### config.mk
export PLATFORM = ihp-sg13g2
export DESIGN_NAME = fpu_ss_wb_arbiter
export DESIGN_NICKNAME = d
export VERILOG_FILES = /design/src/rtl/fpu_ss_pkg.sv /design/src/rtl/fpu_ss_rr_arb2.sv /design/src/rtl/fpu_ss_wb_arbiter.sv
export SDC_FILE = /design/constraint.sdc
export NUM_CORES = 1
export LEC_CHECK = 0
export CAP_MARGIN = 25
export CORE_MARGIN = 20
export CORE_UTILIZATION = 55
export DETAILED_ROUTE_END_ITERATION = 10
export DONT_BUFFER_PORTS = 1
export MAX_ROUTING_LAYER = Metal4
export PLACE_DENSITY = 0.74
export SETUP_SLACK_MARGIN = 0.1
export SLEW_MARGIN = 40
export SYNTH_ARGS = -nofsm -noshare
export SYNTH_HDL_FRONTEND = slang
export SYNTH_SLANG_ARGS = --single-unit
### constraint.sdc
create_clock -name clk_i -period 1.6 [get_ports clk_i]
set_input_delay 0.08 -clock clk_i [delete_from_list [all_inputs] [get_ports clk_i]]
set_output_delay 0.08 -clock clk_i [all_outputs]
set_load 0.02 [all_outputs]
### src/rtl/fpu_ss_pkg.sv
// rtl/fpu_ss_pkg.sv - shared FPU subsystem types and constants
package fpu_ss_pkg;

    localparam int X_ID_WIDTH = 4;
    localparam int X_RFW      = 32;

    typedef struct packed {
        logic [4:0]            addr;
        logic                  rd_is_fp;
        logic [X_ID_WIDTH-1:0] id;
    } fpu_tag_t;

    typedef struct packed {
        logic [X_ID_WIDTH-1:0] id;
        logic [4:0]            rd;
        logic                  we;
    } mem_metadata_t;

    typedef struct packed {
        logic [X_ID_WIDTH-1:0] id;
        logic [X_RFW-1:0]      data;
        logic [4:0]            rd;
        logic                  we;
        logic [2:0]            ecswe;
        logic [5:0]            ecsdata;
        logic                  exc;
        logic [5:0]            exccode;
    } x_result_t;

    typedef enum logic {
        WbFpu = 1'b0,
        WbMem = 1'b1
    } wb_src_e;

    // Writing mstatus.FS = dirty through the extension-context channel
    localparam logic [2:0] FS_DIRTY_ECSWE   = 3'b010;
    localparam logic [5:0] FS_DIRTY_ECSDATA = 6'b001100;

endpackage

### src/rtl/fpu_ss_rr_arb2.sv
// rtl/fpu_ss_rr_arb2.sv - two-requester round-robin arbiter
// req[0]/gnt[0] is the FPU, req[1]/gnt[1] the load path; rr_q=1 favours req[1].
module fpu_ss_rr_arb2 (
    input  logic       clk_i,
    input  logic       rst_ni,
    input  logic [1:0] req,
    input  logic       en,
    output logic [1:0] gnt
);

    logic rr_q;

    always_comb begin
        gnt = 2'b00;
        case (req)
            2'b01:   gnt = 2'b01;
            2'b10:   gnt = 2'b10;
            2'b11:   gnt = rr_q ? 2'b10 : 2'b01;
            default: gnt = 2'b00;
        endcase
    end

    // Priority only moves on an actual transfer, so a stalled grant keeps its turn
    always_ff @(posedge clk_i or negedge rst_ni) begin
        if (!rst_ni) begin
            rr_q <= 1'b0;
        end else if (en && (req != 2'b00)) begin
            rr_q <= gnt[0];
        end
    end

endmodule

### src/rtl/fpu_ss_wb_arbiter.sv
// rtl/fpu_ss_wb_arbiter.sv - writeback arbiter for FPU results and loads
// Both producers share one registered result slot feeding CV-X-IF and the FP regfile.
module fpu_ss_wb_arbiter
    import fpu_ss_pkg::*;
#(
    parameter int         ID_WIDTH      = 4,
    parameter int         FLEN          = 32,
    parameter logic [5:0] LD_FAULT_CODE = 6'd5
) (
    input  logic            clk_i,
    input  logic            rst_ni,
    input  logic            fpu_out_valid_i,
    output logic            fpu_out_ready_o,
    input  logic [FLEN-1:0] fpu_result_i,
    input  logic [4:0]      fpu_status_i,
    input  fpu_tag_t        fpu_tag_i,
    input  logic            mem_valid_i,
    output logic            mem_ready_o,
    input  logic [FLEN-1:0] mem_rdata_i,
    input  logic            mem_err_i,
    input  mem_metadata_t   mem_meta_i,
    output logic            fpr_we_o,
    output logic [4:0]      fpr_waddr_o,
    output logic [FLEN-1:0] fpr_wdata_o,
    output logic            x_result_valid_o,
    input  logic            x_result_ready_i,
    output x_result_t       x_result_o,
    output logic [4:0]      fflags_o,
    input  logic            fflags_clr_i,
    output logic            busy_o
);

    logic                out_valid_q;
    x_result_t           result_q;
    logic                fpr_we_q;
    logic [4:0]          fpr_waddr_q;
    logic [FLEN-1:0]     fpr_wdata_q;
    logic [4:0]          fflags_q;

    logic                load_en;
    logic [1:0]          gnt;
    wb_src_e             src;
    logic                fpu_hs;
    logic                mem_hs;
    logic                any_hs;

    x_result_t           result_d;
    logic                fpr_we_d;
    logic [4:0]          waddr_d;
    logic [FLEN-1:0]     wdata_d;
    logic [ID_WIDTH-1:0] sel_id;

    // The slot can take a new entry when empty or when its current entry leaves this cycle
    assign load_en = !out_valid_q || x_result_ready_i;

    fpu_ss_rr_arb2 u_arb (
        .clk_i  (clk_i),
        .rst_ni (rst_ni),
        .req    ({mem_valid_i, fpu_out_valid_i}),
        .en     (load_en),
        .gnt    (gnt)
    );

    assign fpu_out_ready_o = gnt[0] & load_en;
    assign mem_ready_o     = gnt[1] & load_en;
    assign fpu_hs          = fpu_out_valid_i & fpu_out_ready_o;
    assign mem_hs          = mem_valid_i & mem_ready_o;
    assign any_hs          = fpu_hs | mem_hs;
    assign src             = gnt[1] ? WbMem : WbFpu;

    always_comb begin
        result_d = '0;
        fpr_we_d = 1'b0;
        waddr_d  = '0;
        wdata_d  = '0;
        sel_id   = '0;
        if (src == WbFpu) begin
            sel_id      = fpu_tag_i.id;
            result_d.rd = fpu_tag_i.addr;
            waddr_d     = fpu_tag_i.addr;
            wdata_d     = fpu_result_i;
            if (fpu_tag_i.rd_is_fp) begin
                fpr_we_d         = 1'b1;
                result_d.ecswe   = FS_DIRTY_ECSWE;
                result_d.ecsdata = FS_DIRTY_ECSDATA;
            end else begin
                result_d.we   = 1'b1;
                result_d.data = fpu_result_i;
            end
        end else begin
            sel_id      = mem_meta_i.id;
            result_d.rd = mem_meta_i.rd;
            waddr_d     = mem_meta_i.rd;
            wdata_d     = mem_rdata_i;
            if (mem_err_i) begin
                result_d.exc     = 1'b1;
                result_d.exccode = LD_FAULT_CODE;
            end else if (mem_meta_i.we) begin
                fpr_we_d         = 1'b1;
                result_d.ecswe   = FS_DIRTY_ECSWE;
                result_d.ecsdata = FS_DIRTY_ECSDATA;
            end
        end
        result_d.id = sel_id;
    end

    always_ff @(posedge clk_i or negedge rst_ni) begin
        if (!rst_ni) begin
            out_valid_q <= 1'b0;
            result_q    <= '0;
            fpr_we_q    <= 1'b0;
            fpr_waddr_q <= '0;
            fpr_wdata_q <= '0;
            fflags_q    <= '0;
        end else begin
            // Regfile write fires only on the load cycle; a stalled result never rewrites it
            fpr_we_q <= any_hs & fpr_we_d;
            if (any_hs) begin
                out_valid_q <= 1'b1;
                result_q    <= result_d;
                if (fpr_we_d) begin
                    fpr_waddr_q <= waddr_d;
                    fpr_wdata_q <= wdata_d;
                end
            end else if (x_result_ready_i) begin
                out_valid_q <= 1'b0;
            end
            if (fflags_clr_i) begin
                fflags_q <= fpu_hs ? fpu_status_i : 5'b00000;
            end else if (fpu_hs) begin
                fflags_q <= fflags_q | fpu_status_i;
            end
        end
    end

    assign fpr_we_o         = fpr_we_q;
    assign fpr_waddr_o      = fpr_waddr_q;
    assign fpr_wdata_o      = fpr_wdata_q;
    assign x_result_valid_o = out_valid_q;
    assign x_result_o       = result_q;
    assign fflags_o         = fflags_q;
    assign busy_o           = out_valid_q;

endmodule

; ---- After elaboration in Yosys (flattened, before gate mapping)
; Index checks and enable logic that the tools add are counted.
[word_totals]
out_inout_bits = 105
register_bits = 103
in_bits = 96
elab_cells = 56
[op_classes]
reduce_logical = 7
n_bitwise = 7
n_mux = 25
eq_ne = 3
[op_table]
columns = operator, count
row1 = two-way mux 32 bit, 3
row2 = two-way mux 8 bit, 3
row3 = two-way mux 5 bit, 4
row4 = two-way mux 7 bit, 2
row5 = two-way mux 1 bit, 9
row6 = two-way mux 9 bit, 1
row7 = one-hot mux 2 bit (3 select lines), 1
row8 = nonzero test 2 bit, 3
row9 = bitwise AND 1 bit, 5
row10 = OR 5 bit, 1
row11 = equality test 2 bit (second input constant), 2
row12 = two-way mux 4 bit, 1
row13 = equality test 2 x 1 -> 1 bit (second input constant), 1
row14 = two-way mux 2 bit, 1
row15 = AND reduction 2 bit, 1
row16 = logical AND 1 bit, 1
row17 = zero test 1 bit, 1
row18 = logical OR 1 bit, 1
row19 = OR 1 bit, 1

; ---- Longest topological paths before layout
; Gate-level depths: netlist (run 1).
[depth]
word_depth = 6
ltp_mapped = 7
depth_no_buf = 4

; ---- Cells and area by module
; Synthesis (run 1) repeated with hierarchy kept, for this count alone.
[hier_totals]
hier_cells = 350
area_unflattened_um2 = 7551.5
[by_module_without_submodules]
columns = module, seq_area_each_um2, instances, cells_each, area_each_um2
row1 = fpu_ss_wb_arbiter, 4311.0, 1, 342, 7442.6
row2 = fpu_ss_rr_arb2, 49.0, 1, 8, 108.9

; ---- Worst setup path after synthesis (run 1)
; No wires, ideal clock.
[synth_timing]
kind = reg-to-reg
start = reg out_valid_q, in the netlist busy_o
end = reg result_q (netlist bit x_result_o[25])
arrival_time_ns = 1.001
required_ns = 1.484
stages_incl_launch_ff = 7
n_path_buf = 2
slack_ns = 0.482
period_less_slack_ns = 1.118
path_cell_list = dfrbpq_1 -> nor2b_2 -> nor3_2 -> and2_1 -> buf_2 -> buf_8 -> a21o_1
[synth_via]
elab_chain_cells = 5
word_cells_on_any_way = 7
[synth_rtl]
columns = element, line
row1 = from (decl), fpu_ss_wb_arbiter.sv:33  ; logic out_valid_q;
row2 = from (signal assigned), fpu_ss_wb_arbiter.sv:109  ; out_valid_q <= 1'b0;
row3 = from (signal assigned), fpu_ss_wb_arbiter.sv:119  ; out_valid_q <= 1'b1;
row4 = from (signal assigned), fpu_ss_wb_arbiter.sv:126  ; out_valid_q <= 1'b0;
row5 = zero test 1 bit, fpu_ss_wb_arbiter.sv:54  ; assign load_en = !out_valid_q || x_result_ready_i;
row6 = logical OR 1 bit, fpu_ss_wb_arbiter.sv:54
row7 = bitwise AND 1 bit, fpu_ss_wb_arbiter.sv:64  ; assign fpu_out_ready_o = gnt[0] & load_en;
row8 = net fpu_out_ready_o, fpu_ss_wb_arbiter.sv:13  ; output logic fpu_out_ready_o,
row9 = bitwise AND 1 bit, fpu_ss_wb_arbiter.sv:66  ; assign fpu_hs = fpu_out_valid_i & fpu_out_ready_o;
row10 = OR 1 bit, fpu_ss_wb_arbiter.sv:68  ; assign any_hs = fpu_hs | mem_hs;
row11 = to (signal assigned), fpu_ss_wb_arbiter.sv:120  ; result_q <= result_d;
row12 = to (decl), fpu_ss_wb_arbiter.sv:34  ; x_result_t result_q;
; The timed path passes the listed nets, and every way through them passes these cells.
; A chain may end at the register's enable or synchronous reset.

; ---- Worst setup path after layout (run 1)
[layout_timing]
start = reg u_arb.rr_q
end = reg result_q (netlist bit x_result_o[21])
[layout_via]
elab_chain_cells = 5
word_cells_on_any_way = 9
[layout_rtl]
columns = element, line
row1 = from (decl), fpu_ss_rr_arb2.sv:11  ; logic rr_q;
row2 = from (signal assigned), fpu_ss_rr_arb2.sv:28  ; rr_q <= gnt[0];
row3 = two-way mux 2 bit (*), fpu_ss_rr_arb2.sv:18  ; 2'b11: gnt = rr_q ? 2'b10 : 2'b01;
row4 = one-hot mux 2 bit (3 select lines) (*), fpu_ss_rr_arb2.sv:15  ; case (req)
row5 = "bitwise AND 1 bit, on equally long branches", "fpu_ss_wb_arbiter.sv:64, fpu_ss_wb_arbiter.sv:65"
row6 = "bitwise AND 1 bit, on equally long branches", "fpu_ss_wb_arbiter.sv:66, fpu_ss_wb_arbiter.sv:67"
row7 = OR 1 bit, fpu_ss_wb_arbiter.sv:68
; Mark *: on every way between the ends. The rest lies on a longest branch, timed or not.

==> metrics.md, run 1 <==
| Metric | Value |
|---|---|
| Total via count after detailed routing | 2780 |
| Cell area after synthesis | 7320 sq um |
| Fill cell total of the finished layout | 463 |
| Count of unique library cells instantiated by Yosys | 21 |
| WP data required | 1.81 ns |
| Post-Route WL | 17800 um |
| DIE WIDTH | 155 um |
| First-pass iteration count of the detailed router | 4 |
| Buffers plus inverters on the worst setup path | 2 |
| Instance count on the critical path | 6 |
| Pin slew with the least headroom to its limit | 0.287 ns |
| Total inserted antenna cells | 0 |
| Min-Delay Path Class | in2async |
| Number of DRC violations after detailed-routing iteration 0 | 201 |
| Final critical-path required period | 1.42 ns |
| Number of buffers on the longest clock path | 2 |
| Initial cell density of the core | 0.580 |
| Final setup violation count | 0 |
| Initial antenna violation count | 0 |
| Area after detailed placement | 7310 sq um |
| Standard-cell row count | 29 |
| Fin crit share | 0.891 |
| Worst-case setup margin in the final layout | 0.175 ns |
| Max-slew headroom at the worst pin | 0.885 |
| Maximum achievable frequency | 702 MHz |
| Pin count of the biggest net entering global routing | 90 |
| Sequential fraction of the synthesis area | 0.595 |
| Arr. time, crit path | 1.64 ns |
| Metal4 wire length | 391 um |
| Area of the core | 12600 sq um |
| Average footprint of a synthesized cell | 23.8 sq um |
| Detail Placement HPWL | 11800 um |
| Critical path class | reg2reg |
| Total congestion overflow after global routing | 0 |
| Cells on worst reg2reg path | 6 |
| Crit-path slowest cell | sg13g2_dlygate4sd3_1 |
| Synth warn | 1 |
| Power density over the cells | 643 nW/um^2 |
| CTS tree | built |
| Critical path startpoint category | flip-flop |
| Final clock skew | 0.00392 ns |
| DRC viols | 0 |
| Vertical die dimension | 155 um |
| Overall routing resource usage | 0.138 |
| FF+latch count, synth | 89 |
| Synthesized instance count | 308 |
| CTS Root Buffer Type | sg13g2_buf_4 |
| Area of the die | 24100 sq um |
| Final cell count without fillers | 436 |
| Final total negative setup slack | 0 ns |
| Count of input and output buffers | 0 |
| Growth of design area from synthesis to finish | 27.8% |
| Post-Route Utilization | 0.741 |
| Maximum vdd ir drop | 0.00941 V |
| Number of ports placed on the die boundary | 201 |
| Count of nets left with antenna violations after detail routing | 0 |
| Reported max-cap violation count | 0 |
| Delay of the slowest cell on the worst path | 0.38 ns |
| TritonCTS Buffers | 17 |
| Post-CTS setup buffers | 0 |
| Critical Path Sink Type | flip-flop |
| Final #Nets | 527 |
| Leakage | 299 nW |
| Tapcell Cnt | 0 |
| Detail-routed net length per standard cell | 40.8 um |
| Wire length of the first global-routing pass | 25400 um |
| Total number of clock tree sinks | 89 |
| Summed area of non-filler cells in the final layout | 9360 sq um |
| Placed Instances | 313 |
| Fraction of final layout cells sized beyond drive strength 1 | 0.0688 |
| Vias in the first global route | 2945 |
| Number of levels in the clock H-tree | 4 |
| Crit-path most repeated cell | sg13g2_mux2_1 |
| Power Total | 6.02 mW |
| Detail Route Metal3 WL | 7230 um |
| Hold slack final | -0.144 ns |
| Average vias per placed instance | 6.38 |
| Biggest fanout along the worst timing path | 6 |
| Final count of hold timing violations | 89 |
| Count of pins over their slew limit | 0 |
| Crit path cell chain | nand2b_1, nand2_2, buf_1, mux2_1, mux2_1, dlygate4sd3_1 |
| Setup repair after global routing missed its margin | no |
| Routed Metal2 length | 10200 um |
| Outcome | complete, but fails checks |
| Final weighted congestion in routability-driven placement | 0.759 |
| Violated checks | negative hold slack, max-fanout violations |
| Clock transition time at the flip-flop clock pins of the worst setup and hold paths | 0.04 ns |
| Max-fanout violation count | 1 |
| Place WS | 0.348 ns |
| Clock Latency Late Sink | 0.33 ns |
| CP delay by family, top | buffers and inverters |
[final timing paths]
check,start,end,slack [ns]
worst min-delay path,rst_ni,x_result_o[57]$_DFFE_PN0P_,-0.14
min in group clk_i,mem_valid_i,x_result_o[0]$_DFFE_PN0P_,0.09
worst max register to register,u_arb.rr_q$_DFFE_PN0P_,x_result_o[21]$_DFFE_PN0P_,0.18
max in group asynchronous,rst_ni,x_result_o[23]$_DFFE_PN0P_,1.69
worst min register to register,x_result_o[16]$_DFFE_PN0P_,x_result_o[16]$_DFFE_PN0P_,0.39
worst max-delay path,u_arb.rr_q$_DFFE_PN0P_,x_result_o[21]$_DFFE_PN0P_,0.18
[routing by layer]
metal   global-route usage  part of all wire
Metal2               0.272              0.57
Metal3               0.139              0.41
Metal5                   -                 0
Metal4             0.00287             0.022
[cell type report]
type / count / area (sq um) / area share
Clock buffer: 17 / 392 / 0.0419
Clock inverter: 7 / 38.1 / 0.00407
Inverter: 3 / 16.3 / 0.00174
Multi-Input combinational cell: 182 / 2600 / 0.278
Sequential cell: 89 / 4360 / 0.466
Tie cell: 10 / 72.6 / 0.00775
Timing Repair Buffer: 128 / 1880 / 0.201
[kinds of logic after synthesis]
family,after synthesis,share of synthesized area
muxes,87,0.216
AOI/OAI and AO/OA,44,0.0756
other,1,0.000991
DFF,89,0.595
and+or+nand+nor,51,0.0637
buffers and inverters,36,0.0490
[flip-flops by register name, indices dropped and copies added (netlist names)]
signal	cells
fpr_waddr_o	5
fpr_we_o	1
busy_o	1
fflags_o	5
fpr_wdata_o	32
u_arb.rr_q	1
x_result_o	44
[layout by cell type, fill, tap and decap left out, drive strengths merged]
cell type	n
a21o	41
a21oi	3
and2	34
buf	46
dfrbpq	89
dlygate4sd3	99
inv	10
mux2	87
nand2	2
nand2b	2
nand4	1
nor2	3
nor2b	6
nor3	2
or2	1
tielo	10
[cells in the mapped netlist, drive strengths merged]
| library cell | number | area (sq um) |
|---|---|---|
| dfrbpq | 89 | 4360 |
| mux2 | 87 | 1580 |
| a21o | 41 | 521 |
| and2 | 34 | 308 |
| buf | 33 | 343 |
| nor2b | 6 | 58.1 |
| a21oi | 3 | 32.7 |
| inv | 3 | 16.3 |
| nor2 | 3 | 21.8 |
| nand2 | 2 | 14.5 |
| nand2b | 2 | 18.1 |
| nor3 | 2 | 25.4 |
| nand4 | 1 | 10.9 |
| or2 | 1 | 9.07 |
| tielo | 1 | 7.26 |
[repair_timing]
action	4_1_cts	5_1_grt
hold buffers	96	3
endpoints found under the hold margin	173	93
resized for setup	0	1
setup endpoints to repair	0	4
[where the power goes]
group	switching, mW	total [mW]	internal, mW
Clock	0.548	1.31	0.766
Combinational	0.218	0.693	0.475
Sequential	0.465	4.01	3.54
Total	1.23	6.02	4.78
Note: power is estimated with default switching activity, not from simulation.
==> run 2, diff against run 1 <==
--- a/config.mk
+++ b/config.mk
@@ -6,12 +6,14 @@
 export NUM_CORES = 1
 export LEC_CHECK = 0
 export CAP_MARGIN = 25
+export CELL_PAD_IN_SITES_DETAIL_PLACEMENT = 1
+export CELL_PAD_IN_SITES_GLOBAL_PLACEMENT = 1
 export CORE_MARGIN = 20
-export CORE_UTILIZATION = 55
+export CORE_UTILIZATION = 53
 export DETAILED_ROUTE_END_ITERATION = 10
 export DONT_BUFFER_PORTS = 1
 export MAX_ROUTING_LAYER = Metal4
-export PLACE_DENSITY = 0.74
+export PLACE_DENSITY_LB_ADDON = 0.1
 export SETUP_SLACK_MARGIN = 0.1
 export SLEW_MARGIN = 40
 export SYNTH_ARGS = -nofsm -noshare
==> metrics.md, run 2 (synthesized netlist as in run 1, its figures left out) <==
| Metric | Value |
|---|---|
| Violated checks | max-fanout violations |
| Overall routing resource usage | 0.140 (+0.00249) |
| Combinational share of power | 0.120 (+0.005) |
| Outcome | complete, but fails checks |
| Reg power frac | 0.660 (-0.006) |
| Detail-routed net length per standard cell | 44.3 um (+8.6%) |
| Cell Int Power | 4.78 mW (about the same) |
| TritonCTS Buffers | 17 (unchanged) |
| Wire length of the first global-routing pass | 26500 um (+4.3%) |
| WP data required | 1.82 ns (about the same) |
| Number of levels in the clock H-tree | 4 (unchanged) |
| CP delay by family, top | buffers and inverters |
| Count of pins over their slew limit | 0 (unchanged) |
| Final #Nets | 522 (-0.95%) |
| Buffers plus inverters on the worst setup path | 2 (unchanged) |
| Vias in the first global route | 3091 (+5.0%) |
| Critical Path Sink Type | flip-flop |
| Fraction of final layout cells sized beyond drive strength 1 | 0.0696 (+0.000798) |
| Setup repair after global routing missed its margin | no |
| Fill cell total of the finished layout | 640 (+38%) |
| Clock transition time at the flip-flop clock pins of the worst setup and hold paths | 0.04 ns (about the same) |
| Final clock skew | 0.00301 ns (-0.000909 ns) |
| Power density over the cells | 649 nW/um^2 (+0.93%) |
| Post-CTS setup buffers | 0 (unchanged) |
| Maximum achievable frequency | 757 MHz (+7.9%) |
| Number of flip-flops under the largest register name | 44 (unchanged) |
| Average vias per placed instance | 6.67 (+4.6%) |
| Final weighted congestion in routability-driven placement | 0.763 (+0.58%) |
| Crit path cell chain | and2_1, nor3_2, buf_1, a21o_1, dlygate4sd3_1 |
| Leakage | 300 nW (+0.30%) |
| Max-slew headroom at the worst pin | 0.885 (about the same) |
| Net switching power | 1.30 mW (+5.8%) |
| Crit-path slowest cell | sg13g2_dlygate4sd3_1 |
| Total inserted antenna cells | 0 (unchanged) |
| Count of nets left with antenna violations after detail routing | 0 (unchanged) |
| First-pass iteration count of the detailed router | 4 (unchanged) |
| Clock Latency Late Sink | 0.33 ns (about the same) |
| Detail Placement HPWL | 12200 um (+3.0%) |
| Number of buffers on the longest clock path | 2 (unchanged) |
| Switching share of total power | 0.214 (+0.00953) |
| Final setup violation count | 0 (unchanged) |
| Final total negative setup slack | 0 ns (unchanged) |
| Power Total | 6.08 mW (+1.1%) |
| Area of the die | 24800 sq um (+2.8%) |
| Biggest fanout along the worst timing path | 6 (unchanged) |
| Total via count after detailed routing | 2874 (+3.4%) |
| Arr. time, crit path | 1.54 ns (-0.10 ns) |
| Initial cell density of the core | 0.552 (-0.0285) |
| DRC viols | 0 (unchanged) |
| Number of ports placed on the die boundary | 201 (unchanged) |
| Critical path startpoint category | flip-flop |
| Total number of clock tree sinks | 89 (unchanged) |
| Growth of design area from synthesis to finish | 28.0% |
| Min-Delay Path Class | in2reg |
| Fin crit share | 0.826 (-0.0649) |
| CTS tree | built |
| Final critical-path required period | 1.32 ns (-0.104 ns) |
| Vertical die dimension | 158 um (+1.4%) |
| Number of DRC violations after detailed-routing iteration 0 | 165 (-18%) |
| Most common cell after layout, fill and taps aside | sg13g2_dlygate4sd3_1 |
| Pin slew with the least headroom to its limit | 0.289 ns (+0.00116 ns) |
| Final count of hold timing violations | 0 (-100%) |
| Critical path class | reg2reg |
| DIE WIDTH | 158 um (+1.4%) |
| Delay of the slowest cell on the worst path | 0.37 ns (about the same) |
| Clock power share | 0.220 (about the same) |
| Highest-count cells in the layout ignoring fill and taps | sg13g2_dlygate4sd3_1 (97), sg13g2_dfrbpq_1 (89), sg13g2_mux2_1 (87) |
| Total congestion overflow after global routing | 0 (unchanged) |
| Tapcell Cnt | 0 (unchanged) |
| Max-fanout violation count | 3 (+2) |
| Reported max-cap violation count | 0 (unchanged) |
| Area of the core | 13300 sq um (+5.2%) |
| CTS Root Buffer Type | sg13g2_buf_4 |
| Maximum vdd ir drop | 0.0124 V (+32%) |
| Post-Route WL | 19100 um (+7.3%) |
| Count of input and output buffers | 0 (unchanged) |
| Standard-cell row count | 30 (+3.4%) |
| Pin count of the biggest net entering global routing | 90 (unchanged) |
| Initial antenna violation count | 0 (unchanged) |
[run 2: layout make-up]
| class | instances | area, sq um | share of cell area |
|---|---|---|---|
| inverter | 3 | 16.3 | 0.00174 |
| timing repair buffer | 123 | 1900 | 0.202 |
| tie | 10 | 72.6 | 0.00774 |
| clock inverter | 7 | 38.1 | 0.00406 |
| sequential | 89 | 4360 | 0.465 |
| clock buffer | 17 | 392 | 0.0418 |
| multi-input combinational | 182 | 2600 | 0.277 |
[run 2: worst paths after layout]
| check | endpoint | slack [ns] | from | cells past startpoint |
|---|---|---|---|---|
| worst max-delay path | fflags_o[1]$_DFFE_PN0P_ | 0.28 | u_arb.rr_q$_DFFE_PN0P_ | 5 |
| worst min-delay path | fpr_waddr_o[1]$_DFFE_PN0P_ | 0.02 | fpu_tag_i[6] | 2 |
| worst max register to register | fflags_o[1]$_DFFE_PN0P_ | 0.28 | u_arb.rr_q$_DFFE_PN0P_ | 5 |
| worst min register to register | fpr_wdata_o[17]$_DFFE_PN0P_ | 0.39 | fpr_wdata_o[17]$_DFFE_PN0P_ | 1 |
| max in group asynchronous | fpr_wdata_o[10]$_DFFE_PN0P_ | 1.00 | rst_ni | 3 |
| min in group asynchronous | x_result_o[20]$_DFFE_PN0P_ | 0.42 | rst_ni | 2 |
[run 2: stage by stage]
step	util	instance area, sq um	worst slack, ns	hold slack (ns)	instances
global route	0.706	9380	0.207	0.00685	431
floorplan	-	7390	0.482	0.177	317
finish	0.706	9380	0.279	0.0241	431
CTS	0.698	9270	0.217	-0.116	428
global placement	0.547	7270	0.343	0.205	308
detailed placement	0.547	7270	0.331	0.207	308
[run 2: what timing repair did]
action | 4_1_cts | 5_1_grt
hold buffers | 96 | 3
endpoints found under the setup margin | 0 | 1
resized for setup | 0 | 1
endpoints found under the hold margin | 173 | 47
[run 2: per-layer routing]
| metal | track usage | vias up | wire length [um] |
|---|---|---|---|
| Metal3 | 0.153 | 36 | 8290 |
| Metal1 | - | 1357 | - |
| Metal2 | 0.264 | 1481 | 10700 |
| Metal5 | - | - | 0 |
| Metal4 | 0.000560 | 0 | 102 |
[run 2: power groups by stage]
| stage | sequential [mW] | clock (mW) | combinational [mW] |
|---|---|---|---|
| floorplan | 3.91 | 0 | 0.456 |
| finish | 4.01 | 1.34 | 0.730 |
| global placement | 4.05 | 0 | 0.485 |
| global route | 4.06 | 1.45 | 0.783 |
| CTS | 4.02 | 1.36 | 0.665 |
| detailed placement | 4.04 | 0 | 0.501 |
[run 2: worst reg2reg max path: stages, from the launching register on]
cell	delay [ns]
sg13g2_dfrbpq_1	0.19
sg13g2_and2_1	0.11
sg13g2_nor3_2	0.12
sg13g2_buf_1	0.24
sg13g2_a21o_1	0.18
sg13g2_dlygate4sd3_1	0.37
